<file path="config.mk">
export PLATFORM = ihp-sg13g2
export DESIGN_NAME = beam_threshold_sequencer
export DESIGN_NICKNAME = d
export VERILOG_FILES = /design/src/rtl/beam_trig_pkg.sv /design/src/rtl/beam_threshold_sequencer.sv
export SDC_FILE = /design/constraint.sdc
export NUM_CORES = 1
export LEC_CHECK = 0
export BUFFER_PORTS_ARGS = -buffer_cell sg13g2_buf_2
export CAP_MARGIN = 20
export CORE_MARGIN = 22
export CORE_UTILIZATION = 40
export DETAILED_ROUTE_END_ITERATION = 8
export SYNTH_ARGS = -nofsm -noshare
export SYNTH_HDL_FRONTEND = slang
export SYNTH_SLANG_ARGS = --single-unit
</file>
<file path="constraint.sdc">
create_clock -name clk_i -period 1.17 [get_ports clk_i]
set_input_delay 0.1755 -clock clk_i [delete_from_list [all_inputs] [get_ports clk_i]]
set_output_delay 0.1755 -clock clk_i [all_outputs]
set_load 0.03 [all_outputs]
</file>
<file path="src/rtl/beam_trig_pkg.sv">
// Shared types and defaults for the beamform_trigger threshold load path.
package beam_trig_pkg;
    localparam int              THRESH_BITS    = 18;
    localparam logic [17:0]     THRESH_DEFAULT = 18'h3FFFF;

    typedef enum logic [1:0] {IDLE, LOAD, UPDATE, HOLD} thr_state_t;
endpackage

</file>
<file path="src/rtl/beam_threshold_sequencer.sv">
// Stages per-beam thresholds and, on commit, streams dirty beams to the trigger,
// then issues one update pulse and a settle holdoff.
module beam_threshold_sequencer #(
    parameter int                          NBEAMS         = 2,
    parameter int                          THRESH_BITS    = beam_trig_pkg::THRESH_BITS,
    parameter logic [THRESH_BITS-1:0]      THRESH_DEFAULT = beam_trig_pkg::THRESH_DEFAULT,
    parameter int                          HOLDOFF        = 4,
    localparam int                         ADDR_BITS      = (NBEAMS > 1) ? $clog2(NBEAMS) : 1
) (
    input  logic                   clk_i,
    input  logic                   rst_n_i,
    input  logic                   wr_en_i,
    input  logic [ADDR_BITS-1:0]   wr_addr_i,
    input  logic [THRESH_BITS-1:0] wr_data_i,
    input  logic                   commit_i,
    output logic [THRESH_BITS-1:0] thresh_o,
    output logic [NBEAMS-1:0]      thresh_ce_o,
    output logic                   update_o,
    output logic                   busy_o,
    output logic                   done_o
);
    import beam_trig_pkg::*;

    localparam int                   HCNT_BITS = $clog2(HOLDOFF + 1);
    localparam logic [ADDR_BITS-1:0] LAST_IDX  = ADDR_BITS'(NBEAMS - 1);
    localparam logic [HCNT_BITS-1:0] LAST_HOLD = HCNT_BITS'(HOLDOFF - 1);

    thr_state_t             state, state_n;
    logic [THRESH_BITS-1:0] staging [NBEAMS];
    logic [NBEAMS-1:0]      dirty;
    logic                   pending;
    logic [ADDR_BITS-1:0]   idx;
    logic [HCNT_BITS-1:0]   hcnt;

    always_ff @(posedge clk_i) begin
        if (!rst_n_i) state <= IDLE;
        else          state <= state_n;
    end

    always_comb begin
        state_n = state;
        case (state)
            IDLE:    if (pending || commit_i) state_n = LOAD;
            LOAD:    if (idx == LAST_IDX)     state_n = UPDATE;
            UPDATE:                           state_n = HOLD;
            HOLD:    if (hcnt == LAST_HOLD)   state_n = IDLE;
            default:                          state_n = IDLE;
        endcase
    end

    always_ff @(posedge clk_i) begin
        if (!rst_n_i) begin
            for (int b = 0; b < NBEAMS; b++) staging[b] <= THRESH_DEFAULT;
            dirty       <= '1;
            pending     <= 1'b1;
            idx         <= '0;
            hcnt        <= '0;
            thresh_o    <= '0;
            thresh_ce_o <= '0;
            update_o    <= 1'b0;
            busy_o      <= 1'b0;
            done_o      <= 1'b0;
        end else begin
            thresh_ce_o <= '0;
            update_o    <= 1'b0;
            done_o      <= 1'b0;
            busy_o      <= (state != IDLE);
            pending     <= pending | commit_i;
            case (state)
                IDLE: begin
                    if (pending || commit_i) begin
                        pending <= 1'b0;
                        idx     <= '0;
                    end
                end
                LOAD: begin
                    for (int b = 0; b < NBEAMS; b++) begin
                        if (int'(idx) == b && dirty[b]) begin
                            thresh_o       <= staging[b];
                            thresh_ce_o[b] <= 1'b1;
                            dirty[b]       <= 1'b0;
                        end
                    end
                    idx <= idx + ADDR_BITS'(1);
                end
                UPDATE: begin
                    update_o <= 1'b1;
                    hcnt     <= '0;
                end
                HOLD: begin
                    if (hcnt == LAST_HOLD) done_o <= 1'b1;
                    else                   hcnt   <= hcnt + HCNT_BITS'(1);
                end
                default: ;
            endcase
            // Placed after the scan so a same-cycle write keeps the beam dirty.
            for (int b = 0; b < NBEAMS; b++) begin
                if (wr_en_i && int'(wr_addr_i) == b) begin
                    staging[b] <= wr_data_i;
                    dirty[b]   <= 1'b1;
                end
            end
        end
    end
endmodule

</file>
# == Yosys cells after proc, flatten, opt, wreduce, memory -nomap -nowiden ==
# Memory sizes are Yosys's and may differ from the RTL's.
# Index checks and enable logic that the tools add are counted.
# W data, S select, Z words.
# op_classes
n_addsub,2
eq_ne,8
mux,25
bitwise_logic,6
reduce_logical,20
# op_table
cell,n
$mux W18,4
$mux W1,14
$reduce_and A2 Y1,7
$ne A2 B2 Y1 const B,4
$pmux W2 S4,1
$reduce_bool A2 Y1,4
$mux W2,3
$pmux W3 S2,1
$eq A2 B2 Y1 const B,2
$logic_and A1 B1 Y1,4
$reduce_or A2 Y1,2
$add A3 B1 Y3 const B,1
$eq A3 B2 Y1 const B,1
$mux W3,1
$not A1 Y1,3
$or A1 B1 Y1,3
$reduce_and A3 Y1,1
$eq A2 B1 Y1 const B,1
$logic_not A2 Y1,1
$pmux W1 S2,1
$add A1 B1 Y1 const B,1
$logic_or A1 B1 Y1,1
# word_totals
ff_bits,32
mem_bits_rw,36
input_bits,23
output_inout_bits,23
wordCells,73
mem_count,1
# memory_table
memory,words,word_bits,rd,rd_ports_with_merged_regs,wr,line,rtl
staging,2,18,2,0,2,beam_threshold_sequencer.sv:29,logic [THRESH_BITS-1:0] staging [NBEAMS];

# == Longest topological paths before layout ==
# Gate-level depths: netlist of run 1.
# depth
depth_word,6
ltp_mapped,6
ltp_nobuf,3

# == Worst setup path before layout of run 1 ==
# No wires, ideal clock.
# synth_path
path_kind,reg2reg
from,register idx
to,register thresh_o[0]
setup_time_ns,0.119
arrival_time_ns,0.845
t_required_ns,1.051
slack_ns,0.206
stages_incl_launch_ff,7
n_path_buf,3
period_less_slack_ns,0.964
path_cell_list,dfrbpq_1 mux2_1 buf_8 and3_1 buf_8 buf_16 a21o_1
# synth_via
elab_chain_len,4
# synth_lines
element,line,rtl
from (decl),beam_threshold_sequencer.sv:32,logic [ADDR_BITS-1:0] idx;
from (signal assigned),beam_threshold_sequencer.sv:84,idx <= idx + ADDR_BITS'(1);
$not A1 Y1,beam_threshold_sequencer.sv:78,if (int'(idx) == b && dirty[b]) begin
$logic_and A1 B1 Y1,beam_threshold_sequencer.sv:78,
$reduce_bool A2 Y1 (no source line),-,
$reduce_and A2 Y1 (no source line),-,
to (signal assigned),beam_threshold_sequencer.sv:79,thresh_o <= staging[b];
to (decl),beam_threshold_sequencer.sv:16,"output logic [THRESH_BITS-1:0] thresh_o,"
# Parallel ways exist; a longest one is shown, timed or not.
# A chain may end at the register's enable or synchronous reset.

# == Worst setup path in the final report of run 1 ==
# layout_path
from,register idx
to,register thresh_o[3]
# Same word-level chain as after synthesis.

==> flow_summary.ini, run 1 <==
[sta]
skew_ps = 5.23
period_share_pct = 92.6
rsz0062_at_grt = no
fmax_mhz = 923
setup-violations-final = 0
slew_violations = 0
finalCriticalPeriod_ps = 1080
final-hold-violation-count = 0
tightest_slew_ps = 194
fanout_violations = 1
setup_tns_ps = 0
slew_headroom_pct = 92.3

[power]
p_total_mw = 5.69
power_density_mw_per_mm2 = 800
leakage_nw = 464
vdd_ir_drop_max_uv = 26400

[floorplan]
pin_count = 46
die_h_um = 164
core_sq_mm = 0.0140
die_x_um = 164
placementRows = 31
start_util_pct = 41.0
dieArea_sq_mm = 0.0268
n_tap_cell = 0

[detailed_routing]
drtPass1Iterations = 4
drcViolationCount = 0
ant_nets = 0
avgViaCountPerCell = 5.27
vias = 2502
detail_route.wl_per_cell_um = 21.5
wl_um = 10200
first_iter_violations = 70

[final_layout]
final_util_pct = 50.8
finish.instance_area_sq_mm = 0.00711
fill_cells = 826
stdcell_count = 475
syn_to_final_growth_pct = 23.8
nNetsFinal = 488
drive_gt1_share_pct = 14.7
num_antenna_cells = 0

[synth]
yosysUniqueCellTypes = 23
syn_avg_cell_area_sq_um = 17.8
netlist_area_sq_mm = 0.00574
synthFlopType = dfrbpq_1
synth_top_area_share_pct = 58.0
seq_area_frac_synth_pct = 58.0
yosysTopAreaCell = dfrbpq_1
syn_inst = 322
ys_warn_count = 1
synth.most_common_cell = nand2_1
synth_seq_cells = 68
synth_common_cells = nand2_1 (99), dfrbpq_1 (68), nand3_1 (38), a21oi_1 (24), a21o_1 (20)
synth_area_leaders = dfrbpq_1 (58%), nand2_1 (13%), mux2_1 (6.0%)

[run_status]
status = finished with violations
violations = max-fanout violations

[global_routing]
grt_pass1_wl_um = 16500
grtUsageTotal_pct = 5.62
grt_max_degree = 17
grt_pass1_vias = 2742
antenna_found_initial = 0
grt_overflow = 0

[cts]
cts.clk_slew.worst_paths_ps = 30
clock_latency_ps = 340
cts_hold_buf = 0
cts-resized-gates = 0
h-tree-depth = 4
cts_tree = done
ctsRootBufferMaster = buf_4
cts_buffers = 17
clock-sinks = 68
cts_setup_buffers = 0
cts_buffer_depth = 2

[place]
place_congestion = 0.488
io_buffers = 45
dpl_cell_area_sq_mm = 0.00665
dp.cells = 446
dpl.hpwl_um = 7970

[setup_path]
endpoint_kind = flip-flop
cp_max_fo = 8
startpoint_type = flip-flop
worstPathRequired_ps = 1390
critical_path_class = reg -> reg
reg2reg_depth = 5
arrival_ps = 1300

[hold_path]
whs_path_depth = 3
min_path_type = in -> reg

[job]
drv_cap = 0
[cells by family (layout without fill, tap and decap cells)]
family / after synthesis / after routing / share of synthesized area, %
multiplexers: 19 / 19 / 6.00
AO/OA/AOI/OAI: 50 / 50 / 9.26
AND/OR/NAND/NOR: 155 / 155 / 21.4
flip-flops: 68 / 68 / 58.0
buffers and inverters: 29 / 115 / 5.24
other: 1 / 68 / 0.126
[report_power, final]
part	switching [mW]	internal, mW	total [mW]
Clock	0.663	1.06	1.72
Sequential	0.0689	3.27	3.34
Combinational	0.370	0.257	0.627
Total	1.10	4.58	5.69
[worst paths after layout]
path	start	end	slack, ps
worst min-delay path	wr_data_i[10]	staging[0][28]	40
worst max-delay path	idx	thresh_o[3]	90
worst max register to register	idx	thresh_o[3]	90
worst min register to register	hcnt[2]	hcnt[2]	290
[registers in the layout, indices dropped and copies added, names as in the netlist]
name         count
busy_o           1
dirty            2
done_o           1
hcnt             3
idx              1
pending          1
staging         36
state            2
thresh_ce_o      2
thresh_o        18
update_o         1
[layout by cell type (no fill, tap or decap), types with 6 or more instances in the layout]
master     n
nand2_1   99
dfrbpq_1  68
tiehi     68
buf_2     51
nand3_1   38
buf_1     29
a21oi_1   24
a21o_1    20
mux2_1    19
inv_1     17
buf_8     17
nor2_1     6
[routing by layer]
layer / up-vias / GRT usage, % / wire length (um)
Metal2: 1116 / 12.3 / 4770
Metal3: 26 / 10.4 / 5290
Metal4: 0 / 0 / 149
Metal5: - / 0 / 0
Metal1: 1360 / - / -
[per-stage QoR]
step / hold WS [ps] / setup slack [ps]
2_1_floorplan: 262 / 206
3_3_place_gp: 273 / 122
3_5_place_dp: 280 / 115
4_1_cts: 25.1 / 97.4
5_1_grt: 12.7 / 0.907
6_report: 35.0 / 86.8
[worst max-delay path, stage by stage (launching register included)]
cell and delay [ps]:
dfrbpq_1 230, mux2_1 160, buf_1 160, buf_1 200
a21oi_1 100, a21o_1 120
[layout make-up]
class                      instances  area [sq um]  share of cell area, %
sequential                        68          3330                   46.9
clock buffer                      17           392                   5.51
clock inverter                    12          65.3                  0.919
timing repair buffer              81           697                   9.80
inverter                           5          27.2                  0.383
tie                               68           494                   6.94
multi-input combinational        224          2100                   29.6
No activity file was read; power rests on OpenSTA's default activity.
==> inputs of run 2 (changes only) <==
--- a/config.mk
+++ b/config.mk
@@ -11,4 +11,5 @@
 export CORE_UTILIZATION = 40
 export DETAILED_ROUTE_END_ITERATION = 8
+export SLEW_MARGIN = 15
 export SYNTH_ARGS = -nofsm -noshare
 export SYNTH_HDL_FRONTEND = slang
==> constraint.sdc (replaced) <==
create_clock -name clk_i -period 1.17 [get_ports clk_i]
set_input_delay 0.117 -clock clk_i [delete_from_list [all_inputs] [get_ports clk_i]]
set_output_delay 0.117 -clock clk_i [all_outputs]
set_load 0.03 [all_outputs]
==> run 2 against run 1 <==
Net effect: the run still ends with max-fanout violations unresolved; maximum frequency up 0.27%; critical path depth unchanged; combinational power up 5.6%; die area unchanged; critical endpoint is now thresh_o[16]; global-route usage down 0.082 points; worst setup slack better by 2.9 ps; register-to-register slack about the same; cell area up 3.9%; largest power group unchanged.
==> flow_summary.ini, run 2 (synthesis results as in run 1) <==
[setup_path]
slowest_delay_ps = 230
critical_path_class = reg -> reg
worstPathRequired_ps = 1390
arrival_ps = 1300
startpoint_type = flip-flop
cp_max_fo = 8
endpoint_kind = flip-flop
crit_path_top_delay_cell = dfrbpq_1
path_cells = mux2_1 > buf_1 > buf_1 > a21oi_1 > a21o_1
crit_top_cell = buf_1

[sta]
fanout_violations = 1
slew_headroom_pct = 92.5
skew_ps = 3.86
finalCriticalPeriod_ps = 1080
period_share_pct = 92.3
tightest_slew_ps = 188
setup_tns_ps = 0
rsz0062_at_grt = no
slew_violations = 0
setup-violations-final = 0
fmax_mhz = 926
final-hold-violation-count = 0

[floorplan]
dieArea_sq_mm = 0.0268
die_x_um = 164
die_h_um = 164
n_tap_cell = 0
start_util_pct = 41.0
pin_count = 46
placementRows = 31
core_sq_mm = 0.0140

[detailed_routing]
drtPass1Iterations = 4
detail_route.wl_per_cell_um = 20.7
wl_um = 10200
first_iter_violations = 112
avgViaCountPerCell = 5.11
drcViolationCount = 0
ant_nets = 0
vias = 2518

[cts]
cts_tree = done
cts.clk_slew.worst_paths_ps = 30
cts-resized-gates = 0
clock-sinks = 68
cts_setup_buffers = 0
clock_latency_ps = 330
ctsRootBufferMaster = buf_4
cts_buffer_depth = 2
cts_buffers = 17
cts_hold_buf = 18
h-tree-depth = 4

[global_routing]
grt_max_degree = 17
antenna_found_initial = 0
grt_pass1_wl_um = 16300
grtUsageTotal_pct = 5.53
grt_overflow = 0
grt_pass1_vias = 2688

[run_status]
violations = max-fanout violations
status = finished with violations

[job]
drv_cap = 0

[place]
place_congestion = 0.488
io_buffers = 45
dpl.hpwl_um = 7920

[final_layout]
reg_top3 = staging x36, thresh_o x18, hcnt x3
final_common_cell = nand2_1
num_antenna_cells = 0
final_cell_mix = nand2_1 (99), dfrbpq_1 (68), tiehi (68), buf_2 (51), nand3_1 (38)
syn_to_final_growth_pct = 28.6
nNetsFinal = 506
largest_reg_flops = 36
largest_register = staging
drive_gt1_share_pct = 14.0
fill_cells = 813

[power]
p_total_mw = 5.72
vdd_ir_drop_max_uv = 18000
power_density_mw_per_mm2 = 774
leakage_nw = 452

[hold_path]
min_path_type = in -> reg
## run 2: changes by cell type in the layout (fill, tap and decap cells not counted), sizes merged
cell         delta
dlygate4sd3    +18
## run 2: metrics by stage
stage | util, % | instances | worst slack, ps | hold slack, ps | cell area, sq um
floorplan | - | 389 | 206 | 240 | 6230
global placement | 47.4 | 446 | 122 | 272 | 6640
detailed placement | 47.4 | 446 | 123 | 289 | 6640
CTS | 52.7 | 493 | 108 | 45.9 | 7390
global route | 52.7 | 493 | 31.1 | 52.5 | 7390
finish | 52.7 | 493 | 89.7 | 44.8 | 7390
## run 2: final cells by class
type | count | area [sq um] | area share (%)
Clock buffer | 17 | 392 | 5.31
Clock inverter | 12 | 65.3 | 0.884
Inverter | 5 | 27.2 | 0.368
Multi-Input combinational cell | 224 | 2100 | 28.5
Sequential cell | 68 | 3330 | 45.1
Tie cell | 68 | 494 | 6.68
Timing Repair Buffer | 99 | 974 | 13.2
## run 2: worst paths after layout
path                            startpoint           end  slack [ps]  depth (start not counted)
worst min register to register     hcnt[2]       hcnt[2]         290                          2
worst max register to register         idx  thresh_o[16]          90                          5
worst min-delay path              commit_i       pending          40                          3
worst max-delay path                   idx  thresh_o[16]          90                          5
## run 2: layer usage
metal,track usage (%),wire [um],up-vias
Metal2,12.8,4960,1095
Metal4,0,173,0
Metal3,9.68,5090,26
Metal5,0,0,-
Metal1,-,-,1397
## run 2: critical path: cells and delay by family (launching register included)
kind / cells / cell delay [ps]
multiplexers: 1 / 170
flip-flops: 1 / 230
AO/OA/AOI/OAI: 2 / 230
buffers and inverters: 2 / 350
## run 2: power by group
group	switching (mW)	internal (mW)	total [mW]
clock network	0.662	1.06	1.72
registers	0.0699	3.27	3.34
logic	0.375	0.287	0.662
==> inputs of run 3 (changes only) <==
- PLACE_DENSITY: default -> 0.69
==> run 3 against run 2 <==
Net effect: the run still ends with max-fanout violations unresolved; cell count shrank 1.0%; worst hold slack lost 3.7 ps; core utilization shrank 0.13 points; largest cell class unchanged; largest power group unchanged.
==> flow_summary.ini, run 3 (synthesis results as in run 1) <==
[cts]
cts.clk_slew.worst_paths_ps = 30
cts_buffers = 17
h-tree-depth = 4
cts_setup_buffers = 0
clock-sinks = 68
ctsRootBufferMaster = buf_4
cts_buffer_depth = 2
clock_latency_ps = 330
cts_tree = done

[hold_path]
min_path_type = in -> reg
whs_path_depth = 3
hp-start = commit_i
worstHoldEndpoint = pending

[sta]
fmax_mhz = 940
slew_headroom_pct = 89.9
fanout_violations = 1
finalCriticalPeriod_ps = 1060
tightest_slew_ps = 254
slew_violations = 0
fin_hold_ws_ps = 41.1
period_share_pct = 90.9
setup-violations-final = 0
setup_tns_ps = 0
skew_ps = 3.91
rsz0062_at_grt = no
final-hold-violation-count = 0

[global_routing]
use_metal2_pct = 13.9
grt-busiest-layer = Metal2
grt_pass1_wl_um = 16800
grt_max_degree = 17
antenna_found_initial = 0
grtUsageTotal_pct = 5.68
grt_overflow = 0
grt_pass1_vias = 2799
grt_use_metal3_pct = 9.34
use_metal4_pct = 0

[run_status]
violations = max-fanout violations
status = finished with violations

[job]
drv_cap = 0

[floorplan]
pin_count = 46
dieArea_sq_mm = 0.0268
die_h_um = 164
start_util_pct = 41.0
die_x_um = 164
core_sq_mm = 0.0140
n_tap_cell = 0
placementRows = 31

[setup_path]
reg2reg_depth = 4
endpoint_kind = flip-flop
reg2reg_from = idx
r2r_end = thresh_o[11]
worstPathRequired_ps = 1380
startpoint_type = flip-flop
critical_path_class = reg -> reg
r2r_slack_ps = 110
cp_max_fo = 8
arrival_ps = 1280

[final_layout]
largest_register = staging
reg_top3 = staging x36, thresh_o x18, hcnt x3
syn_to_final_growth_pct = 28.3
fill_cells = 782
largest_reg_flops = 36
num_antenna_cells = 0
final_cell_mix = nand2_1 (99), dfrbpq_1 (68), tiehi (68), buf_2 (48), nand3_1 (38)
drive_gt1_share_pct = 13.9
nNetsFinal = 501
final_common_cell = nand2_1

[power]
power_density_mw_per_mm2 = 776
leakage_nw = 460
vdd_ir_drop_max_uv = 10500

[detailed_routing]
avgViaCountPerCell = 5.17
detail_route.wl_per_cell_um = 21.2
drcViolationCount = 0
drtPass1Iterations = 4
ant_nets = 0
first_iter_violations = 108
wl_um = 10300
vias = 2521

[place]
dpl.hpwl_um = 8030
place_congestion = 0.486
io_buffers = 45
-- run 3: changes by cell type in the layout (fill, tap and decap cells not counted), sizes merged --
cell,previous run,this run
buf,98,93
-- run 3: worst max path at each step --
stage	from	end	slack [ps]	cells after the start
global route	idx	thresh_o[11]	20	4
CTS	idx	thresh_o[11]	90	4
global placement	idx	thresh_o[13]	140	4
floorplan	idx	thresh_o[0]	210	6
finish	idx	thresh_o[11]	110	4
detailed placement	idx	thresh_o[11]	120	4
-- run 3: where the power goes --
| group | internal (mW) | switching [mW] | total (mW) |
|---|---|---|---|
| Clock | 1.06 | 0.662 | 1.72 |
| Sequential | 3.27 | 0.0682 | 3.34 |
| Combinational | 0.290 | 0.374 | 0.664 |
| Total | 4.62 | 1.10 | 5.72 |
-- run 3: area by class of cell --
cell class	count	area (sq um)	area share (%)
multi-input combinational	224	2100	28.5
inverter	5	27.2	0.369
tie	68	494	6.70
clock buffer	17	392	5.32
timing repair buffer	94	956	13.0
sequential	68	3330	45.2
clock inverter	12	65.3	0.886
-- run 3: critical path: stages, from the launching register on --
cell and delay (ps):
dfrbpq_1 230, mux2_1 220, and3_1 180, buf_1 170, a21o_1 150
-- run 3: timing repair --
action | in CTS | in global routing
resized for setup | 0 | 0
endpoints found under the hold margin | 34 | 0
hold buffers | 18 | 0
-- run 3: per-layer routing --
metal,vias up,routed length [um]
Metal1,1381,-
Metal2,1113,5400
Metal3,25,4890
Metal4,2,59
Metal5,-,3
-- run 3: through the flow --
stage | setup WS, ps | util, % | area, sq um | power (mW) | std cells
global placement | 138 | 47.2 | 6620 | 3.98 | 441
global route | 20.4 | 52.6 | 7370 | 5.95 | 488
CTS | 94.2 | 52.6 | 7370 | 5.77 | 488
floorplan | 206 | - | 6230 | 3.80 | 389
finish | 106 | 52.6 | 7370 | 5.72 | 488
detailed placement | 117 | 47.2 | 6620 | 3.99 | 441
